### config.mk
export PLATFORM = asap7
export DESIGN_NAME = control_unit
export DESIGN_NICKNAME = d
export VERILOG_FILES = /design/src/rtl/control_unit.sv
export SDC_FILE = /design/constraint.sdc
export NUM_CORES = 1
export LEC_CHECK = 0
export BUFFER_PORTS_ARGS = -buffer_cell BUFx2_ASAP7_75t_R
export CORE_MARGIN = 1.2
export CORE_UTILIZATION = 48
export CORNER = BC
export CTS_CLUSTER_SIZE = 8
export DETAILED_ROUTE_END_ITERATION = 6
export PLACE_DENSITY = 0.78
export SYNTH_ARGS = -nofsm -noshare
export SYNTH_HDL_FRONTEND = slang
export SYNTH_SLANG_ARGS = --single-unit
export TNS_END_PERCENT = 10
### constraint.sdc
# times in ps, capacitances in fF
create_clock -name clk -period 180 [get_ports clk]
set_input_delay 18 -clock clk [delete_from_list [all_inputs] [get_ports clk]]
set_output_delay 18 -clock clk [all_outputs]
set_load 2 [all_outputs]
### src/rtl/control_unit.sv
// Instruction sequencer for a single-issue datapath: fetch handshake, decode,
// single/multi-cycle execute with ALU timeout, writeback and halt.
module control_unit #(
  parameter int W       = 16,
  parameter int TIMEOUT = 15
) (
  input  logic         clk,
  input  logic         rst,
  input  logic         instr_valid,
  input  logic [W-1:0] instr,
  output logic         instr_ready,
  input  logic         alu_done,
  output logic         alu_start,
  output logic [5:0]   opcode,
  output logic [1:0]   read_sources_1,
  output logic [1:0]   read_sources_2,
  output logic [1:0]   write_destination,
  output logic         write_enable,
  output logic         busy,
  output logic         halted,
  output logic         error,
  output logic [15:0]  instr_count
);

  localparam logic [2:0] S_IDLE      = 3'd0;
  localparam logic [2:0] S_DECODE    = 3'd1;
  localparam logic [2:0] S_EXECUTE   = 3'd2;
  localparam logic [2:0] S_WRITEBACK = 3'd3;
  localparam logic [2:0] S_HALTED    = 3'd4;

  localparam int CW = $clog2(TIMEOUT + 1);
  localparam logic [CW-1:0] EXEC_LAST = CW'(TIMEOUT - 1);

  // Only the decoded fields are kept; instr[3:0] carries nothing.
  typedef struct packed {
    logic [5:0] op;
    logic [1:0] dst;
    logic [1:0] src1;
    logic [1:0] src2;
  } ir_t;

  logic [2:0]    state, state_nxt;
  ir_t           ir;
  logic [CW-1:0] exec_cnt;
  logic          multi_cycle, is_halt, no_write;
  logic          exec_finish, exec_timeout;
  logic          unused_instr;

  assign unused_instr = ^instr;

  assign multi_cycle = ir.op[5];
  assign is_halt     = (ir.op == 6'b111111);
  assign no_write    = (ir.op[5:3] == 3'b111);

  // alu_done only matters while a multi-cycle op is executing.
  assign exec_finish  = !multi_cycle || alu_done;
  assign exec_timeout = multi_cycle && !alu_done && (exec_cnt == EXEC_LAST);

  always_comb begin
    state_nxt = state;
    case (state)
      S_IDLE:      if (instr_valid) state_nxt = S_DECODE;
      S_DECODE:    state_nxt = is_halt ? S_HALTED : S_EXECUTE;
      S_EXECUTE: begin
        if (exec_finish)       state_nxt = S_WRITEBACK;
        else if (exec_timeout) state_nxt = S_IDLE;
      end
      S_WRITEBACK: state_nxt = S_IDLE;
      S_HALTED:    state_nxt = S_HALTED;
      default:     state_nxt = S_IDLE;
    endcase
  end

  always_ff @(posedge clk) begin
    if (rst) begin
      state       <= S_IDLE;
      ir          <= '0;
      exec_cnt    <= '0;
      error       <= 1'b0;
      instr_count <= '0;
    end else begin
      state <= state_nxt;
      if (state == S_IDLE && instr_valid)
        ir <= ir_t'(instr[15:4]);
      if (state == S_EXECUTE)
        exec_cnt <= exec_cnt + 1'b1;
      else
        exec_cnt <= '0;
      if (state == S_EXECUTE && !exec_finish && exec_timeout)
        error <= 1'b1;
      if (state == S_WRITEBACK)
        instr_count <= instr_count + 16'd1;
    end
  end

  // Status and strobes are pure functions of state/IR so reset clears them in one edge.
  assign instr_ready       = (state == S_IDLE);
  assign busy              = (state == S_DECODE) || (state == S_EXECUTE) ||
                             (state == S_WRITEBACK);
  assign halted            = (state == S_HALTED);
  assign alu_start         = (state == S_EXECUTE) && (exec_cnt == '0);
  assign write_enable      = (state == S_WRITEBACK) && !no_write;
  assign opcode            = ir.op;
  assign read_sources_1    = ir.src1;
  assign read_sources_2    = ir.src2;
  assign write_destination = ir.dst;

endmodule

# Yosys cells after proc, flatten, opt, wreduce, memory -nomap -nowiden

Index checks and enable logic that the tools add are counted.

Logic and storage cells: 43
Input port bits: 20
Flip-flop bits (word level): 36
Output and inout port bits: 34

Bitwise logic cells: 1
Add/sub/neg operators: 2
Reduce and logical (&&, ||, !) cells: 18
Eq/ne operators: 9
Multiplexer cells: 5

Operator list:

| cell                  | count |
|---|---|
| $add 16x1->16 const B | 1 |
| $mux 3                | 4 |
| $pmux 3 s4            | 1 |
| $logic_and 1x1->1     | 7 |
| $eq 3x2->1 const B    | 2 |
| $eq 3x3->1 const B    | 2 |
| $eq 6x6->1 const B    | 1 |
| $add 4x1->4 const B   | 1 |
| $eq 4x4->1 const B    | 1 |
| $logic_not 1->1       | 4 |
| $logic_not 4->1       | 1 |
| $eq 3x1->1 const B    | 1 |
| $logic_not 3->1       | 1 |
| $logic_or 1x1->1      | 3 |
| $ne 3x3->1 const B    | 1 |
| $ne 2x2->1 const B    | 1 |
| $reduce_and 2->1      | 1 |
| $reduce_or 2->1       | 1 |
| $not 1->1             | 1 |

# Depth between registers and ports, before layout

Gate-level depths: netlist of the first run.

Depth after elaboration: 6
Depth in mapped cells: 7

# Worst setup path before layout of the first run

OpenSTA, ideal clock, no wires.

Path kind: reg-to-reg
Start: register state[0]
End: register instr_count[9]
Slack: 3.9 ps
Required time: 164.8 ps
Arrival time: 160.9 ps
Buffers on the path: 3
Stages on the path, launching flop included: 8
Cells stage by stage: DFFHQNx1 > BUFx6f > OR2x2 > BUFx6f > OR5x1 > BUFx6f > OAI21x1 > AND3x2

Cells in the longest elaborated chain, start to end: 1

RTL lines:

| item                     | line | text |
|---|---|---|
| start: declaration       | 42   | `logic [2:0] state, state_nxt;` |
| start signal: assignment | 82   | `state <= state_nxt;` |
| $eq 3x2->1               | 91   | `if (state == S_WRITEBACK)` |
| end signal: assignment   | 92   | `instr_count <= instr_count + 16'd1;` |
| end: declaration         | 22   | `output logic [15:0] instr_count` |

No other way between the ends.
A chain may end at the register's enable or synchronous reset.

# Worst setup path in the final report of the first run

Start: register state[0]
End: output alu_start

Cells in the longest elaborated chain, start to end: 2

RTL lines:

| item              | line | text |
|---|---|---|
| $eq 3x2->1        | 101  | `assign alu_start = (state == S_EXECUTE) && (exec_cnt == '0);` |
| $logic_and 1x1->1 | 101  |  |
| end: declaration  | 13   | `output logic alu_start,` |

No other way between the ends.

==> summary.md, run 1 <==
| Metric | Value |
|---|---|
| Status | finished, violations left |
| Failing checks | negative setup slack |
| Max FO, Critical Path | 6 |
| Finished Cell Area | 32.9 sq um |
| DRC | 0 |
| Later-pin clock latency in the skew report | 38 ps |
| Hold WC Path Type | in2reg |
| Fmax | 5.55 GHz |
| Overflow after GRT | 0 |
| Least-Margin Pin Slew | 60.3 ps |
| Root buf cell | BUFx2 |
| Critical setup path kind | reg2out |
| Critical Path, Cell by Cell | BUFx3 -> AND3x1 -> AND5x1 -> BUFx3 |
| Crit path buf inv count | 2 |
| Final hold vios | 0 |
| Max clock buf depth | 2 |
| Sequential fraction of the synthesis area | 0.416 |
| Largest stage delay, worst path | 42 ps |
| Cells after Synth | 201 |
| Global-route wire length before repair | 856 microns |
| Leakage | 0.0213 uW |
| Synth Warn # | 1 |
| Async set-or-reset flop fraction in the synthesized netlist | 0 |
| DRT Pass-1 Iters | 4 |
| Synth cell count leaders | DFFHQNx1 (36), INVx1 (34), AO21x1 (18) |
| Layout Nets | 302 |
| Slowest library cell on the worst path | DFFHQNx1 |
| Chip height | 9.65 microns |
| Worst EP required | 162 ps |
| Via count | 2055 |
| Leading register cell type out of synthesis | DFFHQNx1 |
| Clock Pin Slew Worst Setup and Hold Paths | 24 ps |
| Antenna cells | 0 |
| Die area | 93.1 sq um |
| Die X | 9.65 microns |
| CTS tree | done |
| Core area | 50.4 sq um |
| Worst vdd ir | 3710 uV |
| Starting density of the core | 0.500 |
| Syn_nets | 221 |
| Synthesized area per cell | 0.125 sq um |
| Smallest setup slack after layout | -0.150 ps |
| Area delta synth->final | 30.3% |
| CP most frequent cell | BUFx3 |
| GPL Wtd Cong | 0.539 |
| HPWL Detailed | 381 microns |
| PwrDens | 18600 nW/um^2 |
| CP Capture Type | output port |
| Total clock sinks | 36 |
| Post-synth top area share | 0.416 |
| Top delay family on crit path | simple AND/OR/NAND/NOR gates |
| Placed cell area | 30.8 sq um |
| Vias in the first global route | 2007 |
| All-Layer GR Usage | 0.0708 |
| Layout Utilization | 0.652 |
| Tmin final | 180 ps |
| Most frequent cell after synthesis | DFFHQNx1 |
| Top-Level Pins | 54 |
| Slew margin rel. | 0.812 |
| Crit path DAT | 162 ps |
| Pin count of the biggest net entering global routing | 17 |
| Routed WL | 514 microns |
| Number of cell rows | 26 |
| Cell taking the most area after synthesis | DFFHQNx1 |
| Vias/cell | 6.15 |
| CTS Buf Count | 5 |
| Port bufs | 49 |
| Share of cells above drive strength 1 | 0.472 |
| Distinct cell type count after synthesis | 28 |
| Max Cap Viol | 0 |
| # setup viols final | 1 |
| Clk_skew | 2.88 ps |
| Antenna Nets Post-Route | 0 |
| Wire length per cell | 1.54 microns |
| Slew Limit Fails | 0 |
| Most area-consuming cells after synthesis | DFFHQNx1 (42%), OA211x2 (6.9%), AO21x1 (6.2%), INVx1 (5.9%), AND3x1 (4.5%) |
| RSZ-0062 raised after global routing | yes |
| H-tree Lvls | 2 |
| Fin crit share | 1.00 |
| Filler instances | 280 |
| Synthesized cell area | 25.2 sq um |
| Seq cells post-synth | 36 |
| 1st-iter DRT viols | 46 |
| Type of origin of the critical path | flip-flop |
-- tightest hold or removal path: cells and delay by family --
kind / cells / cell delay, ps
buf+inv: 2 / 26
simple gates: 1 / 9
-- worst paths after layout --
| check | start | endpoint | slack [ps] | depth (start not counted) |
|---|---|---|---|---|
| hold reg to reg | error | error | 47 | 2 |
| setup / recovery | state[0] | alu_start | -0.2 | 4 |
| setup reg to reg | instr_count[4] | instr_count[10] | 7 | 4 |
| hold / removal | rst | error | 3 | 3 |
-- flip-flops by register name, indices dropped and copies added (netlist names) --
name	count
read_sources_2	2
read_sources_1	2
exec_cnt	4
write_destination	2
opcode	6
instr_count	16
error	1
state	3
-- per-layer routing --
metal | part of all wire | vias up | wire, microns | track usage
M3 | 0.45 | 124 | 233 | 0.138
M1 | - | 843 | - | -
M7 | 0 | - | 0 | 0
M2 | 0.36 | 1064 | 183 | 0.139
M4 | 0.15 | 24 | 77 | 0.0473
M6 | 0 | 0 | 0 | 0
M5 | 0.039 | 0 | 20 | 0.0220
-- area by class of cell --
type                            count  area [sq um]  share of cell area
Sequential cell                    36          10.5               0.320
Tap cell                           52          1.52              0.0461
Multi-Input combinational cell    118          12.1               0.367
Inverter                           35          1.56              0.0475
Clock buffer                        7         0.598              0.0182
Timing Repair Buffer               86          6.63               0.202
-- timing repair --
| item | in CTS | in global routing |
|---|---|---|
| endpoints found under the hold margin | 13 | 0 |
| setup buffers | 3 | 4 |
| pin swaps | 2 | 1 |
| gates resized for setup | 4 | 2 |
| hold buffers | 13 | 0 |
| setup endpoints to repair | 2 | 6 |
-- where the power goes --
group / internal (uW) / total [uW] / switching [uW]
sequential: 318 / 325 / 7.34
combinational: 65.6 / 123 / 57.2
clock: 64.2 / 164 / 99.9
-- cell usage in the layout (no fill, tap or decap), types with 3 or more instances in the layout --
master	count
AND2x2	5
AND3x1	12
AND3x2	3
AND4x1	3
AND5x1	3
AO21x1	18
BUFx2	66
BUFx3	25
DFFHQNx1	35
INVx1	33
NAND2x1	5
NOR2x1	9
OA211x2	15
OA21x2	3
OAI21x1	6
OR2x2	3
OR3x1	12
OR4x1	6
-- kinds of logic (layout without fill, tap and decap cells) --
| family | after synthesis | count (layout) | share of synthesized area |
|---|---|---|---|
| buffers and inverters | 47 | 128 | 0.108 |
| flip-flops | 36 | 36 | 0.416 |
| AO/OA/AOI/OAI | 43 | 43 | 0.176 |
| AND/OR/NAND/NOR | 71 | 71 | 0.274 |
| XOR/XNOR | 4 | 4 | 0.0260 |
-- metrics by stage --
| stage | total power (uW) | setup slack [ps] | setup TNS (ps) | std cells | hold WS, ps |
|---|---|---|---|---|---|
| 3_5_place_dp | 450 | 1.21 | 0 | 309 | 34.0 |
| 5_1_grt | 627 | -5.67 | -6.58 | 334 | 2.11 |
| 2_1_floorplan | 418 | 3.89 | 0 | 201 | 29.1 |
| 6_report | 612 | -0.150 | -0.150 | 334 | 3.06 |
| 4_1_cts | 607 | -3.32 | -3.32 | 331 | 2.21 |
| 3_3_place_gp | 449 | 2.83 | 0 | 309 | 33.7 |
Note: power is estimated with default switching activity, not from simulation.
==> run 2, diff against run 1 <==
PLACE_DENSITY = 0.75   (was 0.78)
==> run 2 against run 1 <==
Net effect: the flow still finishes with violations (negative setup slack); global-route usage down 0.38 points; clock power is 15% higher; first-iteration DRC count is 35% lower; combinational power hardly changed; maximum frequency down 2.9%; sequential power barely moved; cell area grew 0.35%.
==> summary.md, run 2 (synthesis gave the netlist of run 1 again) <==
| Metric | Value |
|---|---|
| Status | finished, violations left |
| Failing checks | negative setup slack |
| Max clock buf depth | 2 |
| Max FFs per register | 16 |
| Final hold vios | 0 |
| Worst vdd ir | 4220 uV |
| Worst EP required | 162 ps |
| Clk_skew | 4.15 ps |
| Total negative slack | -5.61 ps |
| Port bufs | 49 |
| Global-route wire length before repair | 796 microns |
| Reg2reg path depth | 4 |
| Clock power frac | 0.297 |
| H-tree Lvls | 2 |
| Critical setup path kind | reg2out |
| P_int | 468 uW |
| WL M4 | 71 microns |
| DRT Pass-1 Iters | 2 |
| Psw | 167 uW |
| Vias in the first global route | 1900 |
| Least-Margin Pin Slew | 59.8 ps |
| Filler instances | 277 |
| CTS Buf Count | 5 |
| Via count | 2016 |
| Reg2Reg Launch Point | instr_count[0] |
| HPWL Detailed | 367 microns |
| PwrDens | 19200 nW/um^2 |
| CTS tree | done |
| Smallest setup slack after layout | -5.61 ps |
| Clock Pin Slew Worst Setup and Hold Paths | 27 ps |
| Crit path DAT | 168 ps |
| Hold WC Path Type | in2reg |
| Worst hold path startpoint | rst |
| Slew Limit Fails | 0 |
| Top-Level Pins | 54 |
| Wire length per cell | 1.45 microns |
| Slowest library cell on the worst path | DFFHQNx1 |
| CP most frequent cell | BUFx3 |
| RSZ-0062 raised after global routing | yes |
| Die X | 9.65 microns |
| Type of origin of the critical path | flip-flop |
| Hold Worst Slack | 2.61 ps |
| Largest stage delay, worst path | 45 ps |
| Sw Ratio | 0.264 |
| Critical Path, Cell by Cell | BUFx3 -> AND3x1 -> AND5x1 -> BUFx3 |
| Crit path buf inv count | 2 |
| R2r endpoint | instr_count[10] |
| M3 Routed Length | 207 microns |
| Share of cells above drive strength 1 | 0.463 |
| Core area | 50.4 sq um |
| GPL Wtd Cong | 0.528 |
| Most frequent cells in the layout | BUFx2 (66), DFFHQNx1 (35), INVx1 (34) |
| Max Cap Viol | 0 |
| Max FO, Critical Path | 6 |
| Antenna Nets Post-Route | 0 |
| M2 wire length | 186 microns |
| DRC | 0 |
| Number of cell rows | 26 |
| Root buf cell | BUFx2 |
| Die area | 93.1 sq um |
| Tmin final | 186 ps |
| PnR Total Power | 635 uW |
| Fin crit share | 1.03 |
| Later-pin clock latency in the skew report | 39 ps |
| Area delta synth->final | 30.8% |
| Total clock sinks | 36 |
| Fmax | 5.39 GHz |
| Vias/cell | 6.05 |
| Commonest non-fill, non-tap cell in the layout | BUFx2 |
| Layout Nets | 300 |
| Leakage | 0.0216 uW |
| # setup viols final | 1 |
| Hold depth | 3 |
| Slew margin rel. | 0.813 |
| Routed WL | 483 microns |
| Overflow after GRT | 0 |
| Chip height | 9.65 microns |
| All-Layer GR Usage | 0.0670 |
| R2R Setup Slk | 8 ps |
| Antenna cells | 0 |
| Pin count of the biggest net entering global routing | 18 |
| 1st-iter DRT viols | 30 |
| Worst Hold End | error |
| Starting density of the core | 0.500 |
| Largest reg by FF count | instr_count |
| CP Capture Type | output port |
| Top delay family on crit path | simple AND/OR/NAND/NOR gates |
| Sequential Power Share | 0.513 |
| Comb power frac | 0.190 |
[run 2: power by group through the flow]
stage	registers, uW	clock network (uW)	logic, uW
floorplan	336	0	81.9
global placement	337	0	112
detailed placement	337	0	112
CTS	325	191	119
global route	327	197	126
finish	326	189	120
[run 2: how the worst max path moves through the flow]
stage / slack [ps] / cells after the start / endpoint / start
after floorplan: 4 / 7 / instr_count[9] / state[0]
after global placement: 10 / 4 / instr_count[10] / instr_count[1]
after detailed placement: 8 / 4 / instr_count[10] / instr_count[1]
after CTS: -10 / 4 / alu_start / state[2]
after global routing: -11 / 4 / alu_start / state[0]
final: -6 / 4 / alu_start / state[0]
[run 2: metal layers]
metal / global-route usage / up-vias / part of all wire
M3: 0.124 / 130 / 0.43
M1: - / 841 / -
M6: 0 / 0 / 0
M7: 0 / - / 0
M2: 0.138 / 1026 / 0.39
M5: 0.0230 / 0 / 0.037
M4: 0.0441 / 19 / 0.15
[run 2: final cells by class]
type                       count  area [sq um]  area share
sequential                    36          10.5       0.319
clock inverter                 1        0.0729     0.00221
tap                           52          1.52      0.0460
inverter                      35          1.55      0.0468
multi-input combinational    118          12.1       0.366
clock buffer                   7         0.671      0.0203
timing repair buffer          84          6.59       0.200
[run 2: metrics by stage]
stage                      util  cells  setup slack, ps  area (sq um)
after floorplan               -    201             3.89          25.2
after global placement    0.612    309             10.0          30.9
after detailed placement  0.612    309             8.05          30.9
after CTS                 0.651    332            -10.1          32.8
after global routing      0.654    333            -11.1          33.0
final                     0.654    333            -5.61          33.0
[run 2: worst min-delay path, cell delays in order]
cell and delay [ps]:
BUFx2 10, BUFx2 17, NOR2x1 9
[run 2: timing repair]
action,CTS,global route
pin swaps,1,1
hold buffers,13,0
setup endpoints to repair,2,4
cloned,0,0
resized for setup,3,3
setup buffers,2,2
hold endpoints to repair,13,0
==> run 3, diff against run 2 <==
CTS_CLUSTER_DIAMETER = 15   (was unset)
clock period = 150 ps   (was 180 ps; I/O delays follow)
==> run 3 against run 2 <==
Net effect: the run still ends with negative setup slack unresolved; critical endpoint unchanged; critical path type unchanged; sequential power increased by 20%; clock power is 45% higher; global-route usage rose by 0.85 points.
==> summary.md, run 3 (synthesis gave the netlist of run 1 again) <==
| Metric | Value |
|---|---|
| Type of origin of the critical path | flip-flop |
| Antenna Nets Post-Route | 0 |
| Least-Margin Pin Slew | 40.0 ps |
| Multi-input logic area | 12.5 sq um |
| CTS Buf Count | 5 |
| Commonest non-fill, non-tap cell in the layout | BUFx2 |
| Layout Nets | 322 |
| Share of cells above drive strength 1 | 0.525 |
| PwrDens | 23400 nW/um^2 |
| RSZ-0062 raised after global routing | yes |
| Area delta synth->final | 42.8% |
| Vias in the first global route | 2109 |
| Fin crit share | 1.21 |
| Worst EP required | 135 ps |
| Die area | 93.1 sq um |
| Non-filler cells, final | 355 |
| Psw | 208 uW |
| # setup viols final | 30 |
| Root buf cell | BUFx2 |
| Sequential Power Share | 0.463 |
| Sw Ratio | 0.247 |
| Smallest setup slack after layout | -31.9 ps |
| Clock power frac | 0.326 |
| Number of cell rows | 26 |
| Chip height | 9.65 microns |
| Status | finished, violations left |
| WL M4 | 57 microns |
| All-Layer GR Usage | 0.0755 |
| H-tree Lvls | 2 |
| CTS tree | done |
| Via count | 2100 |
| Vias/cell | 5.92 |
| Comb power frac | 0.212 |
| Port bufs | 49 |
| Largest reg by FF count | instr_count |
| Max clock buf depth | 2 |
| R2R Setup Slk | -12 ps |
| Slew Limit Fails | 0 |
| Hold WC Path Type | in2reg |
| FF+latch area | 10.5 sq um |
| Leakage | 0.0256 uW |
| HPWL Detailed | 388 microns |
| Routed WL | 531 microns |
| Global-route wire length before repair | 897 microns |
| M2 wire length | 208 microns |
| Overflow after GRT | 0 |
| Starting density of the core | 0.500 |
| Total negative slack | -325 ps |
| M3 Routed Length | 248 microns |
| Max FO, Critical Path | 3 |
| DRC | 0 |
| Clock Pin Slew Worst Setup and Hold Paths | 27 ps |
| Total clock sinks | 36 |
| Critical setup path kind | reg2out |
| Antenna cells | 0 |
| Top-Level Pins | 54 |
| GPL Wtd Cong | 0.542 |
| Cells after DPL | 323 |
| Pin count of the biggest net entering global routing | 16 |
| Max FFs per register | 16 |
| Final hold vios | 0 |
| Die X | 9.65 microns |
| Core area | 50.4 sq um |
| Failing checks | negative setup slack |
| Later-pin clock latency in the skew report | 39 ps |
| Worst slack, placed | -19.5 ps |
| Wire length per cell | 1.50 microns |
| Worst vdd ir | 6520 uV |
| Slew margin rel. | 0.875 |
| Crit path DAT | 167 ps |
| Most frequent cells in the layout | BUFx2 (63), BUFx3 (39), DFFHQNx1 (36) |
| 1st-iter DRT viols | 42 |
| Fmax | 5.50 GHz |
| Clk_skew | 3.82 ps |
| Max Cap Viol | 0 |
| Filler instances | 272 |
| CP Capture Type | output port |
| P_int | 634 uW |
| Tmin final | 182 ps |
| DRT Pass-1 Iters | 3 |
==> run 3: cell count changes in the layout (fill, tap and decap cells not counted), sizes merged <==
cell / change
INV: -1
BUF: +23
==> run 3: routing by layer <==
metal  global-route usage  share of wire  up-vias
M2                  0.154           0.39     1097
M5                 0.0220          0.032        0
M6                      0              0        0
M1                      -              -      882
M4                 0.0428           0.11       20
M7                      0              0        -
M3                  0.149           0.47      101
==> run 3: power groups by stage <==
stage / logic, uW / clock network [uW] / registers [uW]
after detailed placement: 136 / 0 / 404
after floorplan: 98.3 / 0 / 404
after CTS: 171 / 276 / 389
after global placement: 136 / 0 / 404
after global routing: 186 / 287 / 391
final: 178 / 274 / 390
==> run 3: what timing repair did <==
action,4_1_cts,5_1_grt
setup endpoints to repair,29,37
setup buffers,7,3
pin swaps,20,8
gates resized for setup,23,9
hold endpoints to repair,17,0
hold buffers,14,0
gates cloned,0,0
==> run 3: final timing paths <==
| path | cells after the start | start | to |
|---|---|---|---|
| worst max-delay path | 5 | state[1] | alu_start |
| worst min-delay path | 3 | instr[9] | write_destination[1] |
| worst max register to register | 4 | instr_count[6] | instr_count[10] |
| worst min register to register | 2 | error | error |
==> run 3: critical path, stage by stage (launching register included) <==
cell and delay (ps):
DFFHQNx1 41, BUFx3 17, INVx2 6, AND3x1 21, AND5x1 28, BUFx3 15
==> run 3: metrics by stage <==
| step | cell area (sq um) | total power, uW | hold WS [ps] | util |
|---|---|---|---|---|
| final | 36.0 | 842 | 4.89 | 0.715 |
| after detailed placement | 32.1 | 540 | 31.1 | 0.636 |
| after global placement | 32.1 | 540 | 30.9 | 0.636 |
| after floorplan | 25.2 | 502 | 26.1 | - |
| after global routing | 36.0 | 864 | 3.65 | 0.715 |
| after CTS | 35.5 | 836 | 4.98 | 0.704 |
==> run 3: final cells by class <==
type	instances	area share
flip-flops and latches	36	0.291
well taps	52	0.0421
clock buffers	8	0.0263
inverters	35	0.0441
multi-input cells	118	0.348
repair buffers	106	0.248
